File: src/rtl/bram_arb2_ctrl.sv
// bram_arb2_ctrl: round-robin two-port sequencer for one single-port BRAM; read data returns RD_LAT cycles after accept (RD_LAT+1 with BRAM_ARB_OUTREG_EN).
// Backpressure: one command accepted per cycle through reqN_ready; responses are never stalled.
module bram_arb2_ctrl #(
    parameter int AW     = 8,
    parameter int DW     = 8,
    parameter int RD_LAT = 1
) (
    input  logic          clock,
    input  logic          reset,
    input  logic          req0_valid,
    output logic          req0_ready,
    input  logic          req0_wen,
    input  logic [AW-1:0] req0_addr,
    input  logic [DW-1:0] req0_wdata,
    output logic          rsp0_valid,
    output logic [DW-1:0] rsp0_rdata,
    input  logic          req1_valid,
    output logic          req1_ready,
    input  logic          req1_wen,
    input  logic [AW-1:0] req1_addr,
    input  logic [DW-1:0] req1_wdata,
    output logic          rsp1_valid,
    output logic [DW-1:0] rsp1_rdata,
    output logic [AW-1:0] ram_addr,
    output logic [DW-1:0] ram_wdata,
    output logic          ram_wen,
    input  logic [DW-1:0] ram_rdata
);

    logic              r_last_grant;
    logic [RD_LAT-1:0] r_tag_vld;
    logic [RD_LAT-1:0] r_tag_id;

    logic w_gnt0;
    logic w_gnt1;
    logic w_acc0;
    logic w_acc1;
    logic w_rd_acc;
    logic w_tail_vld;
    logic w_rsp0_vld;
    logic w_rsp1_vld;

    // A lone requester always wins; on a tie the port not granted last wins.
    assign w_gnt0 = req0_valid & (~req1_valid | r_last_grant);
    assign w_gnt1 = req1_valid & (~req0_valid | ~r_last_grant);

    assign req0_ready = ~reset & w_gnt0;
    assign req1_ready = ~reset & w_gnt1;
    assign w_acc0     = req0_valid & req0_ready;
    assign w_acc1     = req1_valid & req1_ready;
    assign w_rd_acc   = (w_acc0 & ~req0_wen) | (w_acc1 & ~req1_wen);

    always_comb begin
        ram_addr  = '0;
        ram_wdata = '0;
        ram_wen   = 1'b0;
        if (w_acc0) begin
            ram_addr  = req0_addr;
            ram_wdata = req0_wdata;
            ram_wen   = req0_wen;
        end else if (w_acc1) begin
            ram_addr  = req1_addr;
            ram_wdata = req1_wdata;
            ram_wen   = req1_wen;
        end
    end

    // Tag pipeline mirrors the BRAM read latency so the tail lines up with ram_rdata.
    always_ff @(posedge clock) begin
        if (reset) begin
            r_last_grant <= 1'b1;
            r_tag_vld    <= '0;
            r_tag_id     <= '0;
        end else begin
            if (w_acc0) begin
                r_last_grant <= 1'b0;
            end else if (w_acc1) begin
                r_last_grant <= 1'b1;
            end
            r_tag_vld[0] <= w_rd_acc;
            r_tag_id[0]  <= w_acc1;
            for (int i = 1; i < RD_LAT; i++) begin
                r_tag_vld[i] <= r_tag_vld[i-1];
                r_tag_id[i]  <= r_tag_id[i-1];
            end
        end
    end

    assign w_tail_vld = r_tag_vld[RD_LAT-1] & ~reset;
    assign w_rsp0_vld = w_tail_vld & ~r_tag_id[RD_LAT-1];
    assign w_rsp1_vld = w_tail_vld &  r_tag_id[RD_LAT-1];

`ifdef BRAM_ARB_OUTREG_EN
    logic          r_rsp0_vld;
    logic          r_rsp1_vld;
    logic [DW-1:0] r_rsp0_rdata;
    logic [DW-1:0] r_rsp1_rdata;

    always_ff @(posedge clock) begin
        if (reset) begin
            r_rsp0_vld   <= 1'b0;
            r_rsp1_vld   <= 1'b0;
            r_rsp0_rdata <= '0;
            r_rsp1_rdata <= '0;
        end else begin
            r_rsp0_vld   <= w_rsp0_vld;
            r_rsp1_vld   <= w_rsp1_vld;
            r_rsp0_rdata <= w_rsp0_vld ? ram_rdata : '0;
            r_rsp1_rdata <= w_rsp1_vld ? ram_rdata : '0;
        end
    end

    assign rsp0_valid = r_rsp0_vld & ~reset;
    assign rsp1_valid = r_rsp1_vld & ~reset;
    assign rsp0_rdata = rsp0_valid ? r_rsp0_rdata : '0;
    assign rsp1_rdata = rsp1_valid ? r_rsp1_rdata : '0;
`else
    assign rsp0_valid = w_rsp0_vld;
    assign rsp1_valid = w_rsp1_vld;
    assign rsp0_rdata = w_rsp0_vld ? ram_rdata : '0;
    assign rsp1_rdata = w_rsp1_vld ? ram_rdata : '0;
`endif

endmodule

File: config.mk
export PLATFORM = ihp-sg13g2
export DESIGN_NAME = bram_arb2_ctrl
export DESIGN_NICKNAME = d
export VERILOG_FILES = /design/src/rtl/bram_arb2_ctrl.sv
export SDC_FILE = /design/constraint.sdc
export NUM_CORES = 1
export LEC_CHECK = 0
export ABC_AREA = 0
export BUFFER_PORTS_ARGS = -buffer_cell sg13g2_buf_4
export CORE_AREA = 18 18 81 84
export DETAILED_ROUTE_END_ITERATION = 8
export DIE_AREA = 0 0 99 102
export HOLD_SLACK_MARGIN = 0.05
export PLACE_DENSITY = 0.72
export SLEW_MARGIN = 20
export SYNTH_ARGS = -nofsm -noshare
export SYNTH_HDL_FRONTEND = slang
export SYNTH_SLANG_ARGS = --single-unit
File: constraint.sdc
create_clock -name clock -period 0.8 [get_ports clock]
set_input_delay 0.16 -clock clock [delete_from_list [all_inputs] [get_ports clock]]
set_output_delay 0.16 -clock clock [all_outputs]
set_load 0.05 [all_outputs]
Yosys cells after proc, flatten, opt, wreduce, memory -nomap -nowiden
Index checks and enable logic that the tools add are counted.
{"block": "totals", "reg_bits": 3, "inputBits": 46}
{"block": "classes", "muxes": 10, "n_bitwise": 21, "reduce_logical": 1}
{"cell": "$mux W8", "n": 6}
{"cell": "$and A1 B1 Y1", "n": 11}
{"cell": "$not A1 Y1", "n": 7}
{"cell": "$mux W1", "n": 4}
{"cell": "$or A1 B1 Y1", "n": 3}
{"cell": "$reduce_bool A2 Y1", "n": 1}

Logic depth before layout (Yosys ltp)
Gate-level depths: netlist (run 1).
{"block": "depth", "word_depth": 7, "ltp_mapped": 5}

Worst setup path before layout (run 1)
No wires, ideal clock.
{"block": "synth_timing", "path_type": "register to output", "from": "reg r_last_grant", "to": "out ram_addr[0]", "t_arrival_ns": 0.839, "slack_ns": -0.199, "path_stages_with_launch": 5, "cell_sequence": "dfrbpq_1 -> o21ai_1 -> buf_4 -> buf_8 -> o21ai_1"}
{"block": "synth_between", "elab_chain_cells": 7, "elab_cells_between_ends": 11, "classes_between": "mux (2); bitwise (9)"}
{"item": "from (decl)", "line": "30", "source": "logic r_last_grant;"}
{"item": "from (signal assigned)", "line": "71", "source": "r_last_grant <= 1'b1;"}
{"item": "from (signal assigned)", "line": "76", "source": "r_last_grant <= 1'b0;"}
{"item": "from (signal assigned)", "line": "78", "source": "r_last_grant <= 1'b1;"}
{"item": "$not A1 Y1", "line": "45", "source": "assign w_gnt1 = req1_valid & (~req0_valid | ~r_last_grant);"}
{"item": "$or A1 B1 Y1", "line": "45"}
{"item": "$and A1 B1 Y1", "line": "45"}
{"item": "$and A1 B1 Y1", "line": "48", "source": "assign req1_ready = ~reset & w_gnt1;"}
{"item": "$and A1 B1 Y1", "line": "50", "source": "assign w_acc1 = req1_valid & req1_ready;"}
{"item": "$mux W8", "line": "61", "source": "end else if (w_acc1) begin"}
{"item": "$mux W8 (*)", "line": "57", "source": "if (w_acc0) begin"}
{"item": "to (decl)", "line": "24", "source": "output logic [AW-1:0] ram_addr,"}
Mark *: on every way between the ends. The rest lies on a longest branch, timed or not.

Worst setup path in the final report (run 1)
{"block": "layout_timing", "from": "reg r_last_grant", "to": "out ram_addr[6]"}
The elaborated chain is that of the path after synthesis.

==> key figures, run 1 <==
Outcome
  • Status: finished with violations
  • Failing checks: negative setup slack

Floorplan
  • Io pins: 83
  • TAP cells: 0
  • Core footprint: ~4000 sq um
  • Total die area: between 10000 and 15000 sq um
  • FP Rows: 17
  • Die width: 99 um
  • Starting Density: 0.255
  • Die span in y: between 100 and 150 um

Routing
  • WL Metal4: around 180 um
  • Metal2 WL: 2880 um
  • 1st-pass router iterations: 4
  • WL/cell: 25.6 um
  • Via count: 1067
  • Final wirelength: 5330 um
  • Post-route ant nets: 0
  • Initial drt markers: 72
  • Via density: 5.13
  • WL Metal3: 2270 um
  • Detailed-route DRC error count: 0

Final layout
  • Fraction of layout cells with a size suffix above 1: 0.615
  • Final net count: 255
  • Commonest non-fill, non-tap cell in the layout: buf_4
  • N_diodes: 0
  • Fillers: between 150 and 200
  • Area growth from synthesis to layout: 171%
  • Most frequent cells in the layout: buf_4 (63), buf_8 (28), o21ai_1 (20), nand2_1 (18)
  • Util after Layout: 0.690

Clocking
  • Total CTS buffers: 3
  • Clk slew on worst S/H paths: 0.03 ns
  • Clock Tree Root: buf_2
  • Worst-skew pair later-pin latency: 0.14 ns
  • Clock Sinks: 3
  • H-tree Lvls: 1
  • Clock buffer depth: 2
  • CTS tree: built

Critical path
  • CP Launch Type: register
  • CP max stage delay: roughly 0.19 ns
  • Setup CP Type: register to output port
  • RR Startpoint: r_last_grant$_SDFFE_PP1P_
  • Worst endpoint required time: 0.64 ns
  • CP endpoint kind: output port
  • Worst R2R End: r_tag_vld$_SDFF_PP0_
  • Crit Path Max Fanout: 6
  • R2R setup slack: 0.07 ns
  • Worst-path cell chain: nand2_2, buf_2, nand4_1, o21ai_1, buf_4
  • R2R depth: 5
  • CP max-delay cell: dfrbpq_2
  • Data arrival time of the worst path: 0.86 ns

Yosys
  • Seq/Total Area, Yosys: 0.144
  • Netlist cell types: 17
  • Synthesis-stage register bit count: 3
  • Mapped Area: 1020 sq um
  • Synth Instances: 97
  • Syn_area_per_cell: 10.5 sq um
  • Syn. warnings: 1

Timing
  • Rel. slew slack: 0.944
  • TNS Setup: -6.65 ns
  • Final Slew Violations: 0
  • RSZ-0062 raised after global routing: yes
  • Tmin final: 1.02 ns
  • Final period utilization: 1.27
  • Peak Freq: ~980 MHz
  • Final Setup Violations: 37
  • Final Skew: approximately 0.0055 ns
  • Slack of the critical path: -0.217 ns
  • Max-fanout violation count: 0
  • Tightest Pin Transition: 0.141 ns
  • Fin. Hold Viols: 0

Global route
  • Initial antenna violation count: 0
  • Pin count of the biggest net entering global routing: 9
  • Vias in the first global route: approximately 1100
  • Total GRT Usage: 0.0743
  • First-pass GRT wire length: 7970 um
  • Grt total ovfl: 0

Pwr
  • Maximum vdd drop: 3670 uV
  • Static Leak: approximately 0.12 uW
  • PwrDens: 327 nW/um^2
  • Tot Pwr: 906 uW

Hold path
  • Hold path start: req0_wen
  • Hold Path End: r_tag_vld$_SDFF_PP0_
  • Hold Crit Class: input port to register
  • Hold Path Depth: 3

Place
  • GP Congestion: roughly 0.58
  • Count of input and output buffers: 82
  • Post-DP HPWL: between 4000 and 5000 um

Flow run
  • Maximum Capacitance Violations: 0
==> worst max-delay path by stage <==
stage	end	cells past startpoint	startpoint
6_report	ram_addr[6]	5	r_last_grant$_SDFFE_PP1P_
5_1_grt	ram_wdata[4]	5	r_last_grant$_SDFFE_PP1P_
4_1_cts	ram_addr[6]	5	r_last_grant$_SDFFE_PP1P_
3_5_place_dp	ram_addr[2]	7	req1_valid
3_3_place_gp	ram_addr[2]	7	req1_valid
2_1_floorplan	ram_addr[0]	4	r_last_grant$_SDFFE_PP1P_
==> stage by stage <==
step	instance area (sq um)	hold WS (ns)	instances	setup slack, ns
finish	2770	0.248	208	-0.217
global route	2770	0.243	208	-0.285
CTS	2760	0.244	207	-0.219
detailed placement	2490	0.394	200	-0.140
global placement	2490	0.375	200	-0.145
floorplan	1090	0.292	99	-0.181
==> state kept, by name, indices dropped and copies added, names as in the netlist <==
signal and cells:
r_last_grant 1, r_tag_id 1, r_tag_vld 1
==> per-layer routing <==
layer | global-route usage | share of wire
Metal3 | 0.106 | 0.43
Metal5 | 0 | 0
Metal4 | 0.000940 | 0.033
Metal2 | 0.200 | 0.54
==> cells in the mapped netlist (all sizes together) <==
cell type | n | area, sq um
nand3 | 1 | 9.07
buf | 10 | 107
dfrbpq | 3 | 147
or2 | 1 | 9.07
o21ai | 20 | 181
tiehi | 1 | 7.26
and3 | 2 | 25.4
inv | 2 | 18.1
and2 | 17 | 154
nand2 | 19 | 138
nand4 | 17 | 185
nor2b | 2 | 25.4
nor2 | 2 | 14.5
==> logic make-up (layout without fill, tap and decap cells) <==
family	count (synthesis)	after routing	share of synthesized area
AND/OR/NAND/NOR	61	61	0.549
AO/OA/AOI/OAI	20	20	0.178
buffers and inverters	12	121	0.123
flip-flops	3	3	0.144
other	1	3	0.00710
==> power breakdown <==
part | internal [uW] | switching (uW)
clock | 76.9 | 51.5
combinational | 290 | 273
sequential | 211 | 3.39
total | 578 | 327
==> what timing repair did <==
item                       CTS  global route
pin swaps                   19             3
hold buffers                 0             0
gates resized for setup     28             1
setup buffers                4             2
setup endpoints to repair   37            37
==> cell type report <==
cell class | instances | area (sq um) | share of cell area
tie | 3 | 21.8 | 0.00786
clock buffer | 3 | 27.2 | 0.00983
clock inverter | 1 | 5.44 | 0.00197
sequential | 3 | 149 | 0.0537
timing repair buffer | 115 | 1770 | 0.638
multi-input combinational | 81 | 780 | 0.282
inverter | 2 | 18.1 | 0.00655
==> critical path, delay by kind of cell, from the launching register on <==
kind                   cells  cell delay, ns
AO/OA/AOI/OAI              1            0.08
buffers and inverters      2            0.27
flip-flops                 1            0.19
AND/OR/NAND/NOR            2            0.17
No activity file was read; power rests on OpenSTA's default activity.
==> run 2, diff against run 1 <==
BUFFER_PORTS_ARGS = -buffer_cell sg13g2_buf_2   (was -buffer_cell sg13g2_buf_4)
==> key figures, run 2 (same netlist as run 1, synthesis figures left out) <==
Outcome
  • Status: finished with violations
  • Failing checks: negative setup slack

Timing
  • Final Setup Violations: 37
  • RSZ-0062 raised after global routing: yes
  • Rel. slew slack: 0.930
  • Tightest Pin Transition: roughly 0.18 ns
  • Final period utilization: 1.26
  • Fin. Hold Viols: 0
  • Slack of the critical path: -0.211 ns
  • Peak Freq: a little under 1000 MHz
  • Tmin final: 1.01 ns
  • Max-fanout violation count: 0
  • TNS Setup: -6.64 ns
  • Final Slew Violations: 0
  • Final Skew: 0.00227 ns

Pwr
  • Maximum vdd drop: 4710 uV
  • PwrDens: 334 nW/um^2
  • Static Leak: between 0.1 and 0.15 uW

Routing
  • Final wirelength: 5100 um
  • Post-route ant nets: 0
  • Via count: 984
  • 1st-pass router iterations: 4
  • Detailed-route DRC error count: 0
  • Initial drt markers: 47
  • WL/cell: 25.4 um
  • Via density: between 4 and 5

Critical path
  • RR Startpoint: r_last_grant$_SDFFE_PP1P_
  • Crit path capture: ram_addr[0]
  • Setup CP Type: register to output port
  • Data arrival time of the worst path: about 0.85 ns
  • R2R depth: 4
  • Critical path origin: r_last_grant$_SDFFE_PP1P_
  • Worst-path cell chain: o21ai_1, buf_4, o21ai_1, buf_4
  • CP endpoint kind: output port
  • Crit Path Max Fanout: 7
  • R2R setup slack: around 0.010 ns
  • CP Launch Type: register
  • CP max-delay cell: dfrbpq_2
  • CP max stage delay: 0.19 ns
  • Worst endpoint required time: 0.64 ns
  • Worst R2R End: r_tag_vld$_SDFF_PP0_

Final layout
  • Area growth from synthesis to layout: 153%
  • Final net count: 248
  • N_diodes: 0
  • Most frequent cells in the layout: buf_2 (53), buf_8 (30), o21ai_1 (20), buf_4 (19), nand2_1 (18)
  • Commonest non-fill, non-tap cell in the layout: buf_2
  • Post-route insts no fill: 201
  • Fraction of layout cells with a size suffix above 1: 0.637
  • Largest registers: r_last_grant (1), r_tag_id (1), r_tag_vld (1)

Floorplan
  • Die span in y: 102 um
  • FP Rows: 17
  • Starting Density: 0.255
  • Die width: 99 um
  • Io pins: 83
  • Core footprint: around 4000 sq um
  • Total die area: 10100 sq um
  • TAP cells: 0

Place
  • GP Congestion: 0.584
  • Count of input and output buffers: 82
  • Post-DP HPWL: 4030 um
  • Placed cells: 195

Clocking
  • H-tree Lvls: 1
  • CTS tree: built
  • Clock buffer depth: 2
  • Clk slew on worst S/H paths: 0.03 ns
  • Total CTS buffers: 3
  • Hold bufs inserted after CTS: 0
  • Clock Tree Root: buf_2
  • Worst-skew pair later-pin latency: approximately 0.13 ns
  • Clock Sinks: 3

Global route
  • Total GRT Usage: 0.0690
  • Grt total ovfl: 0
  • Initial antenna violation count: 0
  • Vias in the first global route: ~1000
  • Pin count of the biggest net entering global routing: 9
  • First-pass GRT wire length: about 7600 um

Hold path
  • Hold path start: req1_wen
  • Hold Crit Class: input port to register

Flow run
  • Maximum Capacitance Violations: 0
[run 2: area by class of cell]
type	instances	area, sq um
fill	207	1430
tie	3	21.8
inverter	2	18.1
sequential	3	149
clock buffer	3	27.2
clock inverter	1	5.44
multi-input combinational	81	780
timing repair buffer	108	1580
[run 2: worst max-delay path: cells and delay by family (launching register included)]
| family | cells | cell delay, ns |
|---|---|---|
| AO/OA/AOI/OAI | 2 | 0.23 |
| buffers and inverters | 2 | 0.30 |
| flip-flops | 1 | 0.19 |
[run 2: routing by layer]
layer,track usage,wire length [um],share of wire,up-vias
Metal1,-,-,-,545
Metal2,0.187,2800,0.55,429
Metal3,0.0985,2190,0.43,10
Metal4,0,106,0.021,0
Metal5,0,0,0,-
[run 2: through the flow]
step                      setup WS (ns)  hold WS [ns]  utilization  total power, uW  area [sq um]
after floorplan                  -0.181         0.292            -              456          1090
after global placement           -0.167         0.369        0.509              650          2040
after detailed placement         -0.159         0.374        0.509              653          2040
after CTS                        -0.208         0.229        0.630              857          2530
after global routing             -0.311         0.255        0.643              916          2580
final                            -0.211         0.236        0.643              862          2580
[run 2: report_power, final]
part           switching, uW  internal (uW)
clock network           44.3           76.7
logic                    271            255
registers               3.57            211
total                    319            543
[run 2: how the worst min path moves through the flow]
stage,to,cells past startpoint
after floorplan,r_tag_vld$_SDFF_PP0_,3
after global placement,r_tag_vld$_SDFF_PP0_,4
after detailed placement,r_tag_vld$_SDFF_PP0_,4
after CTS,r_tag_vld$_SDFF_PP0_,4
after global routing,r_tag_vld$_SDFF_PP0_,4
final,r_tag_vld$_SDFF_PP0_,4
[run 2: what timing repair did]
item / CTS / global route
setup endpoints to repair: 37 / 38
gates resized for setup: 68 / 9
setup buffers: 3 / 21
pin swaps: 28 / 9
==> run 3, diff against run 2 <==
CELL_PAD_IN_SITES_DETAIL_PLACEMENT = 0   (was default)
CELL_PAD_IN_SITES_GLOBAL_PLACEMENT = 1   (was default)
CORE_AREA = default   (was 18 18 81 84)
CORE_MARGIN = 18   (was default)
CORE_UTILIZATION = 19   (was default)
DIE_AREA = default   (was 0 0 99 102)
PLACE_DENSITY = 0.83   (was 0.72)
TNS_END_PERCENT = 100   (was default)
==> key figures, run 3 (same netlist as run 1, synthesis figures left out) <==
Outcome
  • Status: finished with violations
  • Failing checks: negative setup slack

Floorplan
  • Starting Density: 0.195
  • Die span in y: about 110 um
  • Die width: 109 um
  • Io pins: 83
  • Total die area: 12000 sq um
  • Core footprint: 5240 sq um
  • FP Rows: 19
  • TAP cells: 0

Hold path
  • Hold Crit Class: input port to register

Critical path
  • Cell mode on critical path: nor2b_2
  • Worst endpoint required time: 0.64 ns
  • Critical path buffer and inverter count: 2
  • Top Family by Delay on Critical Path: simple AND/OR/NAND/NOR gates
  • CP endpoint kind: output port
  • CP max stage delay: 0.17 ns
  • Worst-path cell chain: nor2b_2, nor2b_2, buf_2, and2_2, buf_8
  • CP max-delay cell: dfrbpq_1
  • Data arrival time of the worst path: 0.89 ns
  • Crit Path Max Fanout: 4
  • CP Launch Type: register
  • Setup CP Type: register to output port

Final layout
  • Register area: 149 sq um
  • Commonest non-fill, non-tap cell in the layout: buf_2
  • Most frequent cells in the layout: buf_2 (53), buf_8 (27), buf_4 (22), o21ai_1 (20), nand2_1 (18)
  • Final net count: ~250
  • Fraction of layout cells with a size suffix above 1: 0.618
  • N_diodes: 0
  • Area growth from synthesis to layout: 154%
  • Fillers: ~330
  • Largest registers: r_last_grant (1), r_tag_id (1), r_tag_vld (1)
  • Multi-input gate area: 780 sq um
  • Util after Layout: 0.495

Place
  • Count of input and output buffers: 82
  • Post-DP HPWL: 3990 um
  • GP Congestion: 0.585

Timing
  • Final Skew: 0.000774 ns
  • TNS Setup: -7.87 ns
  • Fin. Hold Viols: 0
  • Peak Freq: 951 MHz
  • Max-fanout violation count: 0
  • Final Slew Violations: 0
  • Final period utilization: 1.32
  • Tmin final: 1.05 ns
  • Rel. slew slack: 0.941
  • Tightest Pin Transition: 0.148 ns
  • Final Setup Violations: 37
  • RSZ-0062 raised after global routing: yes
  • Slack of the critical path: -0.252 ns

Routing
  • Final wirelength: 5150 um
  • 1st-pass router iterations: 4
  • WL/cell: 24.9 um
  • Via count: roughly 1000
  • Initial drt markers: 56
  • Via density: 4.91
  • Post-route ant nets: 0
  • Detailed-route DRC error count: 0

Global route
  • Metal4 Usage GRT: 0
  • Initial antenna violation count: 0
  • First-pass GRT wire length: 7560 um
  • Total GRT Usage: 0.0572
  • Pin count of the biggest net entering global routing: 9
  • Grt total ovfl: 0
  • Global Route Metal3 Usage: 0.0879
  • Vias in the first global route: 1056
  • Layer with the highest usage: Metal2
  • Grt Metal2 use: 0.149

Clocking
  • Clock Tree Root: buf_4
  • Clk slew on worst S/H paths: 0.03 ns
  • Total CTS buffers: 3
  • Clock Sinks: 3
  • H-tree Lvls: 1
  • Worst-skew pair later-pin latency: around 0.15 ns
  • Clock buffer depth: 2
  • CTS tree: built

Pwr
  • PwrDens: between 300 and 400 nW/um^2
  • Static Leak: between 0.15 and 0.2 uW
  • Tot Pwr: 920 uW
  • Maximum vdd drop: 3040 uV

Flow run
  • Maximum Capacitance Violations: 0
[run 3: changes by cell type in the layout (fill, tap and decap cells not counted)]
cell / before / now
buf_8: 30 / 27
buf_1: 7 / 13
buf_4: 19 / 22
[run 3: per-layer routing]
layer | routed length, um | part of all wire
Metal3 | 2170 | 0.42
Metal5 | 0 | 0
Metal4 | 22 | 0.0043
Metal2 | 2960 | 0.57
[run 3: worst min-delay path, cell delays in order]
cell	delay, ns
buf_2	0.06
nor2_1	0.03
nand3_1	0.04
o21ai_1	0.05
[run 3: final timing paths]
path / end / cells past startpoint / slack, ns / startpoint
setup / recovery: rsp0_rdata[4] / 5 / -0.25 / r_tag_vld$_SDFF_PP0_
hold / removal: r_tag_vld$_SDFF_PP0_ / 4 / 0.23 / req1_wen
setup reg to reg: r_tag_vld$_SDFF_PP0_ / 4 / 0.06 / r_last_grant$_SDFFE_PP1P_
hold reg to reg: r_last_grant$_SDFFE_PP1P_ / 3 / 0.43 / r_last_grant$_SDFFE_PP1P_
[run 3: timing repair]
| item | in CTS | in global routing |
|---|---|---|
| hold buffers | 0 | 0 |
| resized for setup | 67 | 9 |
| setup endpoints to repair | 37 | 37 |
| setup buffers | 4 | 2 |
| pin swaps | 23 | 9 |
| hold endpoints to repair | 0 | 0 |
[run 3: area by class of cell]
| type | count | area share |
|---|---|---|
| Inverter | 2 | 0.00699 |
| Sequential cell | 3 | 0.0573 |
| Clock buffer | 3 | 0.0168 |
| Multi-Input combinational cell | 81 | 0.300 |
| Timing Repair Buffer | 114 | 0.608 |
| Tie cell | 3 | 0.00839 |
| Clock inverter | 1 | 0.00210 |
[run 3: per-stage QoR]
stage                     hold WS (ns)  worst slack, ns  cell area [sq um]  std cells
after global placement           0.370           -0.157               1940        197
final                            0.230           -0.252               2600        207
after global routing             0.240           -0.311               2600        207
after CTS                        0.225           -0.245               2460        205
after floorplan                  0.292           -0.181               1090         99
after detailed placement         0.388           -0.160               1940        197
[run 3: where the power goes]
group / switching, uW / internal [uW]
logic: 267 / 244
clock network: 54.4 / 140
registers: 3.50 / 211
total: 325 / 594
